<file path="config.mk">
export PLATFORM = ihp-sg13g2
export DESIGN_NAME = alu_sequencer
export DESIGN_NICKNAME = d
export VERILOG_FILES = /design/src/rtl/alu_seq_pkg.sv /design/src/rtl/alu_rr_arbiter.sv /design/src/rtl/alu_sequencer.sv
export SDC_FILE = /design/constraint.sdc
export NUM_CORES = 1
export LEC_CHECK = 0
export ABC_AREA = 0
export BUFFER_PORTS_ARGS = -buffer_cell sg13g2_buf_2
export CORE_MARGIN = 20
export CORE_UTILIZATION = 46
export CTS_CLUSTER_DIAMETER = 40
export DETAILED_ROUTE_END_ITERATION = 10
export GPL_TIMING_DRIVEN = 0
export PLACE_DENSITY_LB_ADDON = 0.15
export SLEW_MARGIN = 20
export SYNTH_ARGS = -nofsm -noshare
export SYNTH_HDL_FRONTEND = slang
export SYNTH_SLANG_ARGS = --single-unit
export TNS_END_PERCENT = 10
</file>
<file path="constraint.sdc">
create_clock -name clk -period 1.3 [get_ports clk]
set_clock_uncertainty 0.2 [all_clocks]
set_input_delay 0.325 -clock clk [delete_from_list [all_inputs] [get_ports clk]]
set_output_delay 0.325 -clock clk [all_outputs]
set_load 0.03 [all_outputs]
</file>
<file path="src/rtl/alu_seq_pkg.sv">
// rtl/alu_seq_pkg.sv - opcodes, one-hot ALU control words and FSM encodings for alu_sequencer
//
// Purpose: shared constants and decode helpers for the ALU sequencer slice.
//   OP_*      4-bit request opcodes (0..10 legal, 11..15 illegal)
//   CTL_*     one-hot ALU control words, bit order
//             {B15to0,AandB,AorB,notB,shlB,shrB,AaddB,AsubB,AmulB,AcmpB}
//   ST_*      sequencer state encodings
//   op2ctl    opcode -> control word, 0 for illegal opcodes
//   op_sets_carry  opcodes whose ALU carry-out updates the carry flag

package alu_seq_pkg;

  localparam logic [3:0] OP_PASSB = 4'd0;
  localparam logic [3:0] OP_AND   = 4'd1;
  localparam logic [3:0] OP_OR    = 4'd2;
  localparam logic [3:0] OP_NOTB  = 4'd3;
  localparam logic [3:0] OP_SHL   = 4'd4;
  localparam logic [3:0] OP_SHR   = 4'd5;
  localparam logic [3:0] OP_ADD   = 4'd6;
  localparam logic [3:0] OP_SUB   = 4'd7;
  localparam logic [3:0] OP_MUL   = 4'd8;
  localparam logic [3:0] OP_CMP   = 4'd9;
  localparam logic [3:0] OP_ADC   = 4'd10;

  localparam logic [9:0] CTL_B15TO0 = 10'b10_0000_0000;
  localparam logic [9:0] CTL_AANDB  = 10'b01_0000_0000;
  localparam logic [9:0] CTL_AORB   = 10'b00_1000_0000;
  localparam logic [9:0] CTL_NOTB   = 10'b00_0100_0000;
  localparam logic [9:0] CTL_SHLB   = 10'b00_0010_0000;
  localparam logic [9:0] CTL_SHRB   = 10'b00_0001_0000;
  localparam logic [9:0] CTL_AADDB  = 10'b00_0000_1000;
  localparam logic [9:0] CTL_ASUBB  = 10'b00_0000_0100;
  localparam logic [9:0] CTL_AMULB  = 10'b00_0000_0010;
  localparam logic [9:0] CTL_ACMPB  = 10'b00_0000_0001;

  localparam logic [1:0] ST_IDLE = 2'd0;
  localparam logic [1:0] ST_EXEC = 2'd1;
  localparam logic [1:0] ST_RESP = 2'd2;

  // ADC has no ALU line of its own: it uses the adder with alu_cin driven
  // from the carry flag. A zero word therefore uniquely marks an illegal op.
  function automatic logic [9:0] op2ctl(input logic [3:0] op);
    logic [9:0] ctl;
    case (op)
      OP_PASSB: ctl = CTL_B15TO0;
      OP_AND:   ctl = CTL_AANDB;
      OP_OR:    ctl = CTL_AORB;
      OP_NOTB:  ctl = CTL_NOTB;
      OP_SHL:   ctl = CTL_SHLB;
      OP_SHR:   ctl = CTL_SHRB;
      OP_ADD:   ctl = CTL_AADDB;
      OP_SUB:   ctl = CTL_ASUBB;
      OP_MUL:   ctl = CTL_AMULB;
      OP_CMP:   ctl = CTL_ACMPB;
      OP_ADC:   ctl = CTL_AADDB;
      default:  ctl = 10'b0;
    endcase
    return ctl;
  endfunction

  function automatic logic op_sets_carry(input logic [3:0] op);
    return (op == OP_ADD) || (op == OP_SUB) || (op == OP_ADC) || (op == OP_CMP);
  endfunction

endpackage

</file>
<file path="src/rtl/alu_rr_arbiter.sv">
// rtl/alu_rr_arbiter.sv - two-way round-robin arbiter for the ALU sequencer
//
// Purpose: picks one of two requesters; on a tie the requester named by prio
//   wins, and every accepted grant hands priority to the other requester.
// Ports:
//   clk     in   1  clock, rising edge
//   rst     in   1  synchronous active-high reset (prio -> 0)
//   valid   in   2  {req1_valid, req0_valid}
//   accept  in   1  the current grant is being taken this cycle
//   grant   out  2  one-hot (or zero) grant, combinational
//   prio    out  1  requester that wins the next tie

module alu_rr_arbiter (
  input  logic       clk,
  input  logic       rst,
  input  logic [1:0] valid,
  input  logic       accept,
  output logic [1:0] grant,
  output logic       prio
);

  always_comb begin
    grant = valid;
    if (valid == 2'b11) begin
      grant = prio ? 2'b10 : 2'b01;
    end
  end

  // grant[1] is the winner's id, so the loser gets priority next time.
  always_ff @(posedge clk) begin
    if (rst) begin
      prio <= 1'b0;
    end else if (accept) begin
      prio <= ~grant[1];
    end
  end

endmodule

</file>
<file path="src/rtl/alu_sequencer.sv">
// rtl/alu_sequencer.sv - shares one combinational 16-bit ALU between two requesters
//
// Purpose: arbitrates two valid/ready requesters round-robin, registers the
//   operands and one-hot control word towards the ALU, holds MUL for
//   MUL_CYCLES cycles, and returns result/zero/carry/id on a valid/ready
//   response channel. Illegal opcodes are answered with resp_err=1.
// Ports:
//   clk, rst                  clock (rising edge), synchronous active-high reset
//   reqN_valid/ready          request handshake, N = 0/1; ready is combinational
//   reqN_op/a/b               opcode and operands, held stable until ready
//   resp_valid/ready          response handshake
//   resp_id/data/z/c/err      requester id, captured ALU result and flags, illegal-op flag
//   alu_a/alu_b/alu_ctl/alu_cin   registered drive into the ALU
//   alu_out/alu_cout/alu_zout     combinational ALU results
//   busy                      sequencer is not idle

module alu_sequencer
  import alu_seq_pkg::*;
#(
  parameter int WIDTH      = 16,
  parameter int MUL_CYCLES = 3
) (
  input  logic             clk,
  input  logic             rst,
  input  logic             req0_valid,
  output logic             req0_ready,
  input  logic [3:0]       req0_op,
  input  logic [WIDTH-1:0] req0_a,
  input  logic [WIDTH-1:0] req0_b,
  input  logic             req1_valid,
  output logic             req1_ready,
  input  logic [3:0]       req1_op,
  input  logic [WIDTH-1:0] req1_a,
  input  logic [WIDTH-1:0] req1_b,
  output logic             resp_valid,
  input  logic             resp_ready,
  output logic             resp_id,
  output logic [WIDTH-1:0] resp_data,
  output logic             resp_z,
  output logic             resp_c,
  output logic             resp_err,
  output logic [WIDTH-1:0] alu_a,
  output logic [WIDTH-1:0] alu_b,
  output logic [9:0]       alu_ctl,
  output logic             alu_cin,
  input  logic [WIDTH-1:0] alu_out,
  input  logic             alu_cout,
  input  logic             alu_zout,
  output logic             busy
);

  // cnt counts remaining EXEC cycles minus one; MUL loads MUL_CYCLES-1.
  localparam int CW = (MUL_CYCLES > 1) ? $clog2(MUL_CYCLES) : 1;
  localparam logic [CW-1:0] CNT_MUL = CW'(MUL_CYCLES - 1);

  logic [1:0]       state;
  logic [CW-1:0]    cnt;
  logic             id_q;
  logic             upd_carry;
  logic             carry_flag;

  logic [1:0]       grant;
  logic             prio;
  logic             accept;

  logic             sel;
  logic [3:0]       sel_op;
  logic [WIDTH-1:0] sel_a;
  logic [WIDTH-1:0] sel_b;
  logic [9:0]       sel_ctl;
  logic             sel_illegal;

  alu_rr_arbiter u_arb (
    .clk    (clk),
    .rst    (rst),
    .valid  ({req1_valid, req0_valid}),
    .accept (accept),
    .grant  (grant),
    .prio   (prio)
  );

  assign req0_ready = (state == ST_IDLE) & grant[0];
  assign req1_ready = (state == ST_IDLE) & grant[1];
  assign accept     = req0_ready | req1_ready;

  assign sel         = grant[1];
  assign sel_op      = sel ? req1_op : req0_op;
  assign sel_a       = sel ? req1_a  : req0_a;
  assign sel_b       = sel ? req1_b  : req0_b;
  assign sel_ctl     = op2ctl(sel_op);
  assign sel_illegal = (sel_ctl == 10'b0);

  assign resp_valid = (state == ST_RESP);
  assign busy       = (state != ST_IDLE);

  always_ff @(posedge clk) begin
    if (rst) begin
      state      <= ST_IDLE;
      cnt        <= '0;
      id_q       <= 1'b0;
      upd_carry  <= 1'b0;
      carry_flag <= 1'b0;
      alu_a      <= '0;
      alu_b      <= '0;
      alu_ctl    <= 10'b0;
      alu_cin    <= 1'b0;
      resp_id    <= 1'b0;
      resp_data  <= '0;
      resp_z     <= 1'b0;
      resp_c     <= 1'b0;
      resp_err   <= 1'b0;
    end else begin
      case (state)
        ST_IDLE: begin
          if (accept) begin
            alu_a     <= sel_a;
            alu_b     <= sel_b;
            alu_cin   <= (sel_op == OP_ADC) & carry_flag;
            id_q      <= sel;
            upd_carry <= op_sets_carry(sel_op);
            cnt       <= (sel_op == OP_MUL) ? CNT_MUL : '0;
            if (sel_illegal) begin
              // Nothing to execute: answer straight away with zeroed data/flags.
              alu_ctl   <= 10'b0;
              resp_id   <= sel;
              resp_data <= '0;
              resp_z    <= 1'b0;
              resp_c    <= 1'b0;
              resp_err  <= 1'b1;
              state     <= ST_RESP;
            end else begin
              alu_ctl <= sel_ctl;
              state   <= ST_EXEC;
            end
          end
        end

        ST_EXEC: begin
          if (cnt == '0) begin
            resp_id   <= id_q;
            resp_data <= alu_out;
            resp_z    <= alu_zout;
            resp_c    <= alu_cout;
            resp_err  <= 1'b0;
            alu_ctl   <= 10'b0;
            if (upd_carry) begin
              carry_flag <= alu_cout;
            end
            state <= ST_RESP;
          end else begin
            cnt <= cnt - CW'(1);
          end
        end

        ST_RESP: begin
          if (resp_ready) begin
            state <= ST_IDLE;
          end
        end

        default: begin
          state <= ST_IDLE;
        end
      endcase
    end
  end

endmodule

</file>
# Yosys cells after proc, flatten, opt, wreduce, memory -nomap -nowiden
# Memory sizes are Yosys's and may differ from the RTL's.
# Index checks and enable logic that the tools add are counted.
op_classes:
  n_eq_ne: 13
  reduce_logical: 14
  add_sub_neg: 1
  mux: 36
  bitwise_logic: 5
op_table:
  columns: ["operator", "n"]
  rows:
  - ["$mux W16", 5]
  - ["$pmux W16 S2", 1]
  - ["$mux W10", 3]
  - ["$pmux W10 S2", 1]
  - ["$mux W2", 9]
  - ["$eq A4 B4 Y1 const B", 3]
  - ["$reduce_and A3 Y1", 4]
  - ["$logic_not A10 Y1", 1]
  - ["$mux W1", 10]
  - ["$eq A4 B3 Y1 const B", 2]
  - ["$ne A2 B2 Y1 const B", 4]
  - ["$pmux W1 S2", 4]
  - ["$pmux W2 S3", 1]
  - ["$eq A2 B2 Y1 const B", 2]
  - ["$logic_not A2 Y1", 2]
  - ["$mux W4", 1]
  - ["$pmux W2 S2", 1]
  - ["$reduce_and A4 Y1", 1]
  - ["$reduce_bool A2 Y1", 2]
  - ["$and A1 B1 Y1", 3]
  - ["$logic_or A1 B1 Y1", 3]
  - ["$eq A2 B1 Y1 const B", 1]
  - ["$ne A2 B1 Y1 const B", 1]
  - ["$reduce_and A2 Y1", 1]
  - ["other kinds (3)", 3]
totals:
  ff_bits: 71
  mem_count: 1
  elab_cells: 85
  inputBits: 95
  output_inout_bits: 67
  romBits: 160
mem_list:
  columns: ["memory", "depth", "word_bits", "rd", "rd_ports_with_merged_regs", "wr", "line", "text"]
  rows:
  - ["(name not given)", 16, 10, 1, 0, 0, "alu_seq_pkg.sv:44", "case (op)"]

# Logic depth before layout (Yosys ltp)
# Gate-level depths: netlist of the first run.
# An unclocked memory read counts as a cell.
depth:
  depth_word: 8
  ltp_mapped: 7
  mapped_depth_nobuf: 6

# Hierarchy
# From an unflattened synthesis of the first run, not the netlist that was laid out.
hier_totals:
  hier_cells: 435
  hier_area_um2: 6705.6
modules_own_cells:
  columns: ["module", "area_per_inst_um2", "cells_per_inst", "seq_area_each_um2", "n_inst"]
  rows:
  - ["alu_sequencer", 6582.2, 425, 3429.2, 1]
  - ["alu_rr_arbiter", 123.4, 10, 49.0, 1]

# Worst setup path after synthesis of the first run
# No wires, ideal clock.
synth_timing:
  kind: "in2reg"
  startpoint: "input req0_valid"
  endpoint: "register resp_data[0]"
  arrival_ps: 1065
  path_buffers: 2
  setup_ps: 122
  stages: 7
  t_required_ps: 978
  slack_ps: -87
  cell_sequence: "nand2b_2 > and2_1 > a221oi_1 > or2_1 > buf_8 > buf_8 > mux2_1"
synth_via:
  elab_chain_len: 7
  word_cells_on_any_way: 11
  cone_classes: "eq/ne: 3; mux: 2; bitwise: 3; reduce/logical: 2; memory: 1"
synth_rtl:
  columns: ["item", "line", "text"]
  rows:
  - ["from (decl)", "alu_sequencer.sv:25", "input logic req0_valid,"]
  - ["$eq A2 B2 Y1", "alu_rr_arbiter.sv:24", "if (valid == 2'b11) begin"]
  - ["$mux W2 *", "alu_rr_arbiter.sv:24", null]
  - ["$mux W4", "alu_sequencer.sv:87", "assign sel_op = sel ? req1_op : req0_op;"]
  - ["$mem_v2 Z16 W10", null, null]
  - ["$logic_not A10 Y1", "alu_sequencer.sv:91", "assign sel_illegal = (sel_ctl == 10'b0);"]
  - ["$ne A2 B2 Y1 (no source line)", null, null]
  - ["$reduce_and A4 Y1 (no source line) *", null, null]
  - ["to (signal assigned)", "alu_sequencer.sv:141", "resp_data <= alu_out;"]
  - ["to (decl)", "alu_sequencer.sv:38", "output logic [WIDTH-1:0] resp_data,"]
# Every way passes the cells marked *; elsewhere a longest branch is shown, timed or not.
# A chain may end at the register's enable or synchronous reset.

# Worst setup path in the final report of the first run
layout_timing:
  startpoint: "register u_arb.prio"
  endpoint: "output req1_ready"
layout_via:
  elab_chain_len: 3
layout_rtl:
  columns: ["item", "line", "text"]
  rows:
  - ["from (decl)", "alu_rr_arbiter.sv:19", "output logic prio"]
  - ["from (signal assigned)", "alu_rr_arbiter.sv:34", "prio <= ~grant[1];"]
  - ["$mux W2", "alu_rr_arbiter.sv:25", "grant = prio ? 2'b10 : 2'b01;"]
  - ["$mux W2", "alu_rr_arbiter.sv:24", null]
  - ["$and A1 B1 Y1", "alu_sequencer.sv:83", "assign req1_ready = (state == ST_IDLE) & grant[1];"]
  - ["to (decl)", "alu_sequencer.sv:31", "output logic req1_ready,"]
# No other way between the ends.

==> results of run 1 <==
==> power groups by stage <==
stage | registers (mW) | logic (mW) | clock network (mW)
2_1_floorplan | 3.43 | 0.566 | 0
3_3_place_gp | 3.28 | 1.08 | 0
3_5_place_dp | 3.29 | 1.14 | 0
4_1_cts | 3.26 | 1.39 | 1.57
5_1_grt | 3.27 | 1.57 | 1.67
6_report | 3.26 | 1.47 | 1.54
==> flip-flops by register name, summed over array words and instances, names as in the netlist, 2 cells and up <==
| name | count |
|---|---|
| cnt | 2 |
| alu_b | 16 |
| state | 2 |
| alu_a | 16 |
| resp_data | 16 |
| alu_ctl | 10 |
==> critical path: cells and delay by family, from the launching register on <==
family        cells  cell delay (ns)
flops             1             0.20
simple gates      3             0.28
buf+inv           5             0.32
==> worst max-delay path by stage <==
stage               start           end  cells after the start
5_1_grt        u_arb.prio    req1_ready                      8
6_report       u_arb.prio    req1_ready                      8
3_5_place_dp   req0_valid    alu_ctl[6]                     10
3_3_place_gp   req0_valid    req1_ready                      7
4_1_cts        u_arb.prio    req1_ready                      7
2_1_floorplan  req0_valid  resp_data[0]                      7
==> what timing repair did <==
action / 4_1_cts / 5_1_grt
gates resized for setup: 86 / 38
cloned: 0 / 0
setup buffers: 26 / 6
setup endpoints to repair: 70 / 70
hold endpoints to repair: 1 / 0
hold buffers: 1 / 0
pin swaps: 17 / 17
==> cells by family (layout without fill, tap and decap cells) <==
| family | after synthesis | count (layout) | share of synthesized area (%) |
|---|---|---|---|
| muxes | 48 | 48 | 12.7 |
| and+or+nand+nor | 199 | 199 | 25.0 |
| AOI/OAI and AO/OA | 48 | 48 | 7.14 |
| DFF | 71 | 71 | 50.5 |
| xor gates and xnor gates | 1 | 1 | 0.211 |
| buffers and inverters | 31 | 271 | 4.38 |
| other | 1 | 71 | 0.105 |
==> routing by layer <==
| layer | track usage [%] | wire length, microns | share of wire [%] | vias to the layer above |
|---|---|---|---|---|
| Metal1 | - | - | - | 1961 |
| Metal2 | 26.5 | 10800 | 58 | 1681 |
| Metal3 | 13.2 | 7400 | 40 | 65 |
| Metal4 | 0.0349 | 455 | 2.4 | 3 |
| Metal5 | 0 | 11 | 0.059 | - |
==> cell type report <==
class                      instances  area, sq um
fill                             647         3710
sequential                        71         3480
multi-input combinational        296         3330
timing repair buffer             215         2360
tie                               71          515
buffer                            24          401
clock buffer                      17          392
clock inverter                     9         49.0
inverter                           6         45.4
==> metrics by stage <==
| stage | hold slack, ns | util [%] | instances |
|---|---|---|---|
| 2_1_floorplan | 0.0777 | - | 469 |
| 3_3_place_gp | 0.0792 | 62.1 | 628 |
| 3_5_place_dp | 0.0859 | 63.3 | 652 |
| 4_1_cts | 0.0103 | 72.3 | 704 |
| 5_1_grt | 0.0141 | 74.1 | 709 |
| 6_report | 0.0221 | 74.1 | 709 |
==> layout by cell type (no fill, tap or decap), types with 4 or more instances in the layout <==
| cell type | n |
|---|---|
| nor3_2 | 15 |
| nand3b_1 | 4 |
| nor2_2 | 17 |
| a21oi_2 | 7 |
| nor2b_1 | 28 |
| and2_1 | 25 |
| nand2b_1 | 10 |
| buf_4 | 4 |
| o21ai_1 | 9 |
| nor2_1 | 46 |
| buf_1 | 39 |
| a22oi_1 | 8 |
| dfrbpq_1 | 68 |
| nor3_1 | 13 |
| a21oi_1 | 14 |
| buf_2 | 170 |
| inv_1 | 14 |
| a21o_1 | 7 |
| nand2_1 | 14 |
| mux2_1 | 48 |
| buf_8 | 30 |
| nand3_1 | 8 |
| tiehi | 71 |
| buf_16 | 12 |
==> impl_results.md, run 1 <==
* Outcome: complete, but fails checks
* Failing checks: max-fanout violations, negative setup slack
* Element type at the critical path start: flip-flop
* Die height at roughly 160 microns
* Area contributors post-synth: dfrbpq_1 51%, mux2_1 13%, nor2_1 6.5%, nor2b_1 3.8%, nor3_1 3.7%
* Slew @ Worst Pin at 0.233 ns
* NetSw at around 1.4 mW
* Initial Util at 48.2%
* Avg WL per Cell at 26.4 microns
* VDD IR max at 0.00779 V
* HPWL after DPL at 14.3 mm
* Arr. time, crit path at 1.13 ns
* Worst R2R End: id_q
* Io pins at 162
* F_max at just over 600 MHz
* Vias in the first global route at around 3,800
* Hold path start: req1_a[12]
* DRC violations left at 0
* Critical path fanouts, max at 3
* Largest net degree at the start of global routing at 17
* CTS H-tree depth at 4
* Worst-Skew Late Latency at 0.33 ns
* Max transition margin at 90.7%
* Max-fanout violation count at 1
* Top FF cell, synth: dfrbpq_1
* Worst r2r src: u_arb.prio
* TNS Setup at -12.72 ns
* WP data required at approximately 0.77 ns
* Period utilization at 127%
* Setup violators final at ~70
* Clk root buf: buf_4
* Post-Syn Area per Cell at 17.2 sq um
* Drt pass-1 iters at 4
* Final period demand of the worst path at 1.66 ns
* Placement Cell Area at 9050 sq um
* Clk pin slew, worst setup/hold paths at about 0.03 ns
* Worst path cell trace: nand2b_2 > and2_2 > buf_8 > buf_16 > nand2_2 > buf_8 > inv_8 > buf_16
* Hold Crit Class: primary input to flip-flop
* Port bufs at 159
* Final Hold Fails at 0
* Die area at around 26,000 sq um
* CP Capture Type: primary output
* GP Congestion at roughly 0.56
* Most instantiated cells after synthesis: 71 x dfrbpq_1, 62 x nor2_1, 48 x mux2_1
* Die extent in x at 162 microns
* Worst R2R Path Depth at 15
* Slew Viols, Final at 0
* Logic gate share of total power at 23.5%
* Clock share of power at between 20% and 30%
* PnR worst setup slack at -0.357 ns
* TAP cells at 0
* Hold-critical path depth at 3
* Ys Warns at 1
* Wirelength, routed at 18.7 mm
* Initial antenna violation count at 0
* Sw frac at 22.3%
* Slowest cell on the critical path: dfrbpq_2
* Int Pwr at 4.88 mW
* Static Leak at 316 nW
* CTS Buf Count at 17
* Layout area overhead at 53.7%
* PD cells at 594 nW/um^2
* Final instance area at 10,600 sq um
* Diodes inserted at 0
* Via density at around 5.2
* Sequential power share at ~52%
* Sequential area share after synthesis at 50.5%
* Global Route Usage Sum at 9.50%
* Mapped cell area at 6880 sq um
* Most frequent cell after synthesis: dfrbpq_1
* Global route overflow at 0
* DR vias at 3,710
* Worst path max stage delay at ~0.2 ns
* Initial drt markers at roughly 160
* Share of layout cells above drive strength 1 at 37.9%
* Maximum Capacitance Violations at 0
* Syn Inst Count at 399
* CTS tree: done
* ANT nets after route at 0
* Nets at between 700 and 800
* Post-synth top area cell: dfrbpq_1
* First-pass GRT wire length at approximately 28 mm
* Crit Path Class: flip-flop to primary output
* Dpl ws at -0.756 ns
* Rows at 31
* RSZ-0062 raised after global routing: true
* Synth unique cells at 30
* Core box area at 14,300 sq um
* Flop-to-flop setup slack at -0.31 ns
* Hold EP: alu_a[12]
* Sink Count at 71
* Synth Register Bits at 71
* CTS max path bufs at 2
* Total power at about 6.3 mW
* Yosys top cell area share at 50.5%
(Power assumes the default switching activity.)
==> inputs of run 2 (changes only) <==
--- a/config.mk
+++ b/config.mk
@@ -12,7 +12,7 @@
 export CTS_CLUSTER_DIAMETER = 40
 export DETAILED_ROUTE_END_ITERATION = 10
 export GPL_TIMING_DRIVEN = 0
-export PLACE_DENSITY_LB_ADDON = 0.15
+export PLACE_DENSITY = 0.87
 export SLEW_MARGIN = 20
 export SYNTH_ARGS = -nofsm -noshare
 export SYNTH_HDL_FRONTEND = slang
==> run 2 against run 1 <==
Effect of this change: combinational power about the same; global-route usage up 0.33 points; via count up 2.8%; worst setup slack better by 0.12 ns; sequential cell count unchanged; the flow still finishes with violations (max-fanout violations, negative setup slack); clock power about the same; die area unchanged; non-clock buffer count down 3; maximum frequency up 7.8%; critical path type is now flip-flop to flip-flop; largest cell class unchanged; sequential power about the same; critical path depth up 1.
==> impl_results.md, run 2 (synthesis gave the netlist of run 1 again) <==
* Arr. time, crit path at 1.51 ns
* Initial drt markers at 174
* CTS max path bufs at 2
* DRC violations left at 0
* Max transition margin at around 90%
* Total power at 6.28 mW
* Largest net degree at the start of global routing at 17
* Nets at just under 800
* Failing checks: max-fanout violations, negative setup slack
* Slowest cell on the critical path: dfrbpq_2
* Core box area at about 14,000 sq um
* Worst r2r src: u_arb.prio
* WP data required at 1.28 ns
* Flop-to-flop setup slack at -0.24 ns
* Global route overflow at 0
* Largest registers: alu_a (16), alu_b (16), resp_data (16)
* Hold-critical path depth at 3
* DR vias at 3,815
* VDD IR max at 0.0136 V
* HPWL after DPL at 15.0 mm
* Final Hold Fails at 0
* Hold EP: alu_a[15]
* Worst path max stage delay at 0.19 ns
* Share of layout cells above drive strength 1 at 37.5%
* Die height at roughly 160 microns
* Die extent in x at roughly 160 microns
* Wl on Metal2 at ~11 mm
* Layout area overhead at 51.0%
* Hold Crit Class: primary input to flip-flop
* Port bufs at 159
* Rows at 31
* Crit Path Class: flip-flop to flip-flop
* Hold path start: req1_a[15]
* Final period demand of the worst path at 1.54 ns
* Clk root buf: buf_4
* Outcome: complete, but fails checks
* F_max at roughly 650 MHz
* Avg WL per Cell at 28.1 microns
* CP Capture Type: flip-flop
* TNS Setup at -8.84 ns
* Io pins at ~160
* Element type at the critical path start: flip-flop
* TAP cells at 0
* CP bufs+invs at 4
* Sink Count at 71
* Worst-Skew Late Latency at 0.33 ns
* CTS H-tree depth at 4
* PD cells at 604 nW/um^2
* Vias in the first global route at roughly 3,800
* Max layer used: Metal5
* Most frequent cells in the layout: 170 x buf_2, 71 x tiehi, 68 x dfrbpq_1, 49 x nor2_1, 48 x mux2_1
* Period utilization at 118%
* RSZ-0062 raised after global routing: true
* Wirelength, routed at 19.8 mm
* Diodes inserted at 0
* Static Leak at roughly 330 nW
* Slew @ Worst Pin at between 0.2 and 0.3 ns
* Worst R2R Path Depth at 9
* Via density at 5.40
* Placement Cell Area at around 9100 sq um
* Hold slack at 0.0288 ns
* Maximum Capacitance Violations at 0
* Final instance area at 10,400 sq um
* ANT nets after route at 0
* Die area at 26,300 sq um
* Clk pin slew, worst setup/hold paths at around 0.030 ns
* Critical path fanouts, max at 8
* PnR worst setup slack at -0.237 ns
* Worst path cell trace: nand2b_2 > buf_2 > a21oi_2 > a221oi_1 > or2_1 > buf_8 > buf_16 > buf_8 > a221oi_1
* WL Metal4 at around 1000 microns
* Initial Util at 48.2%
* Post-route non-filler standard cell count at 706
* Worst R2R End: resp_err
* GP Congestion at between 0.5 and 0.6
* Drt pass-1 iters at 5
* Max-fanout violation count at 1
* DR WL Metal3 at 8.12 mm
* Commonest non-fill, non-tap cell in the layout: buf_2
* Placed Cells at 652
* First-pass GRT wire length at between 20 and 30 mm
* CTS Buf Count at 17
* Setup violators final at 62
* CTS tree: done
* Slew Viols, Final at 0
* Global Route Usage Sum at 9.82%
* Initial antenna violation count at 0
* Crit path max-delay family: buffers and inverters
* Filler cell count at between 600 and 700
==> run 2: worst reg2reg max path, stage delays in order (launching register included) <==
cell,delay (ns)
dfrbpq_2,0.19
nand2b_2,0.12
buf_2,0.12
a21oi_2,0.08
a221oi_1,0.10
or2_1,0.14
buf_8,0.09
buf_16,0.07
buf_8,0.08
a221oi_1,0.18
==> run 2: area by class of cell <==
cell class                 count  area (sq um)  share of cell area, %
inverter                       6          38.1                  0.367
tie                           71           515                   4.96
timing repair buffer         212          2200                   21.1
sequential                    71          3480                   33.5
clock buffer                  17           392                   3.77
buffer                        24           426                   4.10
clock inverter                 9          49.0                  0.471
multi-input combinational    296          3290                   31.7
==> run 2: power by group <==
| group | total [mW] | internal, mW | switching [mW] |
|---|---|---|---|
| Clock | 1.57 | 0.947 | 0.620 |
| Combinational | 1.44 | 0.705 | 0.737 |
| Sequential | 3.27 | 3.20 | 0.0691 |
| Total | 6.28 | 4.85 | 1.43 |
==> run 2: layer usage <==
metal | up-vias | track usage (%)
Metal1 | 1956 | -
Metal5 | - | 0
Metal2 | 1711 | 26.1
Metal4 | 2 | 0.314
Metal3 | 146 | 14.3
==> run 2: how the worst max path moves through the flow <==
| stage | start | to | slack (ns) | cells past startpoint |
|---|---|---|---|---|
| finish | u_arb.prio | resp_err | -0.24 | 9 |
| global route | u_arb.prio | req1_ready | -0.28 | 6 |
| CTS | u_arb.prio | req1_ready | -0.30 | 7 |
| detailed placement | req1_valid | alu_ctl[4] | -0.86 | 10 |
| global placement | req0_valid | req1_ready | -0.35 | 7 |
| floorplan | req0_valid | resp_data[0] | -0.07 | 7 |
==> run 2: through the flow <==
stage	util (%)	worst slack (ns)
final	72.7	-0.237
after floorplan	-	-0.0742
after global placement	62.1	-0.354
after detailed placement	63.3	-0.863
after CTS	70.9	-0.300
after global routing	72.7	-0.281
==> run 2: repair_timing <==
| action | in CTS | in global routing |
|---|---|---|
| hold buffers | 1 | 0 |
| resized for setup | 76 | 45 |
| hold endpoints to repair | 1 | 0 |
| cloned | 0 | 0 |
| endpoints found under the setup margin | 71 | 73 |
| setup buffers | 24 | 7 |
| pin swaps | 13 | 9 |
==> inputs of run 3 (changes only) <==
--- a/config.mk
+++ b/config.mk
@@ -6,6 +6,7 @@
 export NUM_CORES = 1
 export LEC_CHECK = 0
 export ABC_AREA = 0
+export ABC_CLOCK_PERIOD_IN_PS = 1300
 export BUFFER_PORTS_ARGS = -buffer_cell sg13g2_buf_2
 export CORE_MARGIN = 20
 export CORE_UTILIZATION = 46
@@ -13,6 +14,7 @@
 export DETAILED_ROUTE_END_ITERATION = 10
 export GPL_TIMING_DRIVEN = 0
 export PLACE_DENSITY = 0.87
+export SKIP_LAST_GASP = 1
 export SLEW_MARGIN = 20
 export SYNTH_ARGS = -nofsm -noshare
 export SYNTH_HDL_FRONTEND = slang
==> run 3 against run 2 <==
Effect of this change: the flow still finishes with violations (max-fanout violations, negative setup slack); final cell count rose by 0.42%; non-clock buffer count rose by 3; power decreased by 2.1%; maximum frequency down 0.55%; die area unchanged; sequential cell count unchanged; via count is 1.5% higher; register-to-register slack about the same; critical path type unchanged.
==> impl_results.md, run 3 (synthesis gave the netlist of run 1 again) <==
* Worst R2R Path Depth at 9
* Period utilization at 119%
* Avg WL per Cell at about 27 microns
* RSZ-0062 raised after global routing: true
* Initial antenna violation count at 0
* CTS H-tree depth at 4
* Failing checks: max-fanout violations, negative setup slack
* Worst path max stage delay at about 0.19 ns
* Hold Crit Class: primary input to flip-flop
* Commonest non-fill, non-tap cell in the layout: buf_2
* Wirelength, routed at 19.1 mm
* Core box area at 14,300 sq um
* CTS Buf Count at 17
* CP Capture Type: flip-flop
* Total power at 6.14 mW
* ANT nets after route at 0
* PD cells at 609 nW/um^2
* First-pass GRT wire length at 27.8 mm
* Flop-to-flop setup slack at -0.25 ns
* Die area at 26,300 sq um
* TAP cells at 0
* Largest registers: alu_a (16), alu_b (16), resp_data (16)
* Sink Count at just over 70
* Critical path fanouts, max at 8
* Share of layout cells above drive strength 1 at 32.4%
* Crit path max-delay family: buffers and inverters
* Filler cell count at 655
* Static Leak at about 340 nW
* Global Route Usage Sum at 9.61%
* Rows at 31
* Slew Viols, Final at 0
* Max-fanout violation count at 1
* Post-route non-filler standard cell count at 709
* CTS max path bufs at 2
* Arr. time, crit path at 1.56 ns
* DRC violations left at 0
* Critical Path Stages at 9
* Crit Path Class: flip-flop to flip-flop
* Register area at between 3000 and 4000 sq um
* Layout area overhead at 46.6%
* Initial drt markers at about 190
* Worst r2r src: u_arb.prio
* Largest net degree at the start of global routing at 17
* DR vias at 3,871
* Worst path cell trace: nand2b_2 > buf_2 > a21oi_1 > a221oi_1 > or2_1 > buf_8 > buf_16 > buf_4 > mux2_1
* Worst Setup SP: u_arb.prio
* Die height at 162 microns
* Io pins at 162
* Vias in the first global route at 3,836
* Final period demand of the worst path at 1.55 ns
* Worst-Skew Late Latency at ~0.33 ns
* Die extent in x at 162 microns
* Element type at the critical path start: flip-flop
* Nets at 797
* Global route overflow at 0
* Footprint of the multi-input gates at 3170 sq um
* Maximum Capacitance Violations at 0
* Worst R2R End: resp_data[0]
* Slew @ Worst Pin at 0.237 ns
* Setup violators final at 64
* Final Hold Fails at 0
* Initial Util at between 40% and 50%
* Drt pass-1 iters at 4
* Outcome: complete, but fails checks
* Critical Path Sink: resp_data[0]
* Clk pin slew, worst setup/hold paths at 0.03 ns
* F_max at 647 MHz
* VDD IR max at between 0.009 and 0.01 V
* Via density at around 5.5
* Port bufs at about 160
* Max transition margin at a little over 90%
* WP data required at 1.31 ns
* Most frequent cells in the layout: 170 x buf_2, 71 x tiehi, 68 x dfrbpq_1, 58 x nor2_1
* Clk root buf: buf_4
* HPWL after DPL at 15.0 mm
* GP Congestion at 0.582
* Diodes inserted at 0
* Slowest cell on the critical path: dfrbpq_2
* CP bufs+invs at 4
* PnR worst setup slack at -0.246 ns
* Placed Cells at 652
* CTS tree: done
[run 3: cell count changes in the layout (fill, tap and decap cells not counted), sizes merged]
cell  delta
buf      +3
[run 3: per-stage QoR]
step | worst slack [ns] | TNS (ns) | hold WS [ns] | utilization [%] | area [sq um]
final | -0.246 | -8.21 | 0.0226 | 70.6 | 10100
after global routing | -0.282 | -12.67 | 0.00424 | 70.6 | 10100
after CTS | -0.301 | -14.58 | 0.00350 | 69.5 | 9930
after detailed placement | -0.863 | -39.99 | 0.0851 | 63.3 | 9050
after global placement | -0.354 | -15.91 | 0.0797 | 62.1 | 8880
after floorplan | -0.0742 | -2.51 | 0.0777 | - | 7430
[run 3: final cells by class]
cell class | count | area share, %
inverter | 6 | 0.396
buffer | 24 | 3.62
clock buffer | 17 | 3.88
multi-input combinational | 296 | 31.4
clock inverter | 9 | 0.486
tie | 71 | 5.11
sequential | 71 | 34.5
timing repair buffer | 215 | 20.6
[run 3: report_power, final]
group,switching (mW),internal [mW]
clock network,0.612,0.946
logic,0.700,0.623
registers,0.0649,3.20
[run 3: metal layers]
layer,global-route usage [%],routed length (microns),vias up
Metal5,0,18,-
Metal4,0.0524,724,4
Metal1,-,-,1956
Metal3,14.1,7940,137
Metal2,25.7,10500,1774
[run 3: what timing repair did]
action,4_1_cts,5_1_grt
resized for setup,39,30
setup buffers,24,15
pin swaps,7,6
setup endpoints to repair,71,74
hold buffers,1,0
endpoints found under the hold margin,1,0
[run 3: worst min-delay path by stage]
| stage | from | cells past startpoint | endpoint | slack, ns |
|---|---|---|---|---|
| 2_1_floorplan | u_arb.prio | 2 | u_arb.prio | 0.08 |
| 3_3_place_gp | alu_ctl[7] | 2 | alu_ctl[7] | 0.08 |
| 3_5_place_dp | alu_a[15] | 2 | alu_a[15] | 0.09 |
| 4_1_cts | req1_a[13] | 3 | alu_a[13] | 0.004 |
| 5_1_grt | req1_a[12] | 3 | alu_a[12] | 0.004 |
| 6_report | req1_a[11] | 3 | alu_a[11] | 0.02 |
[run 3: worst min-delay path, stage by stage]
cell and delay [ns]:
buf_2 0.06, a22oi_1 0.06, a21oi_1 0.07
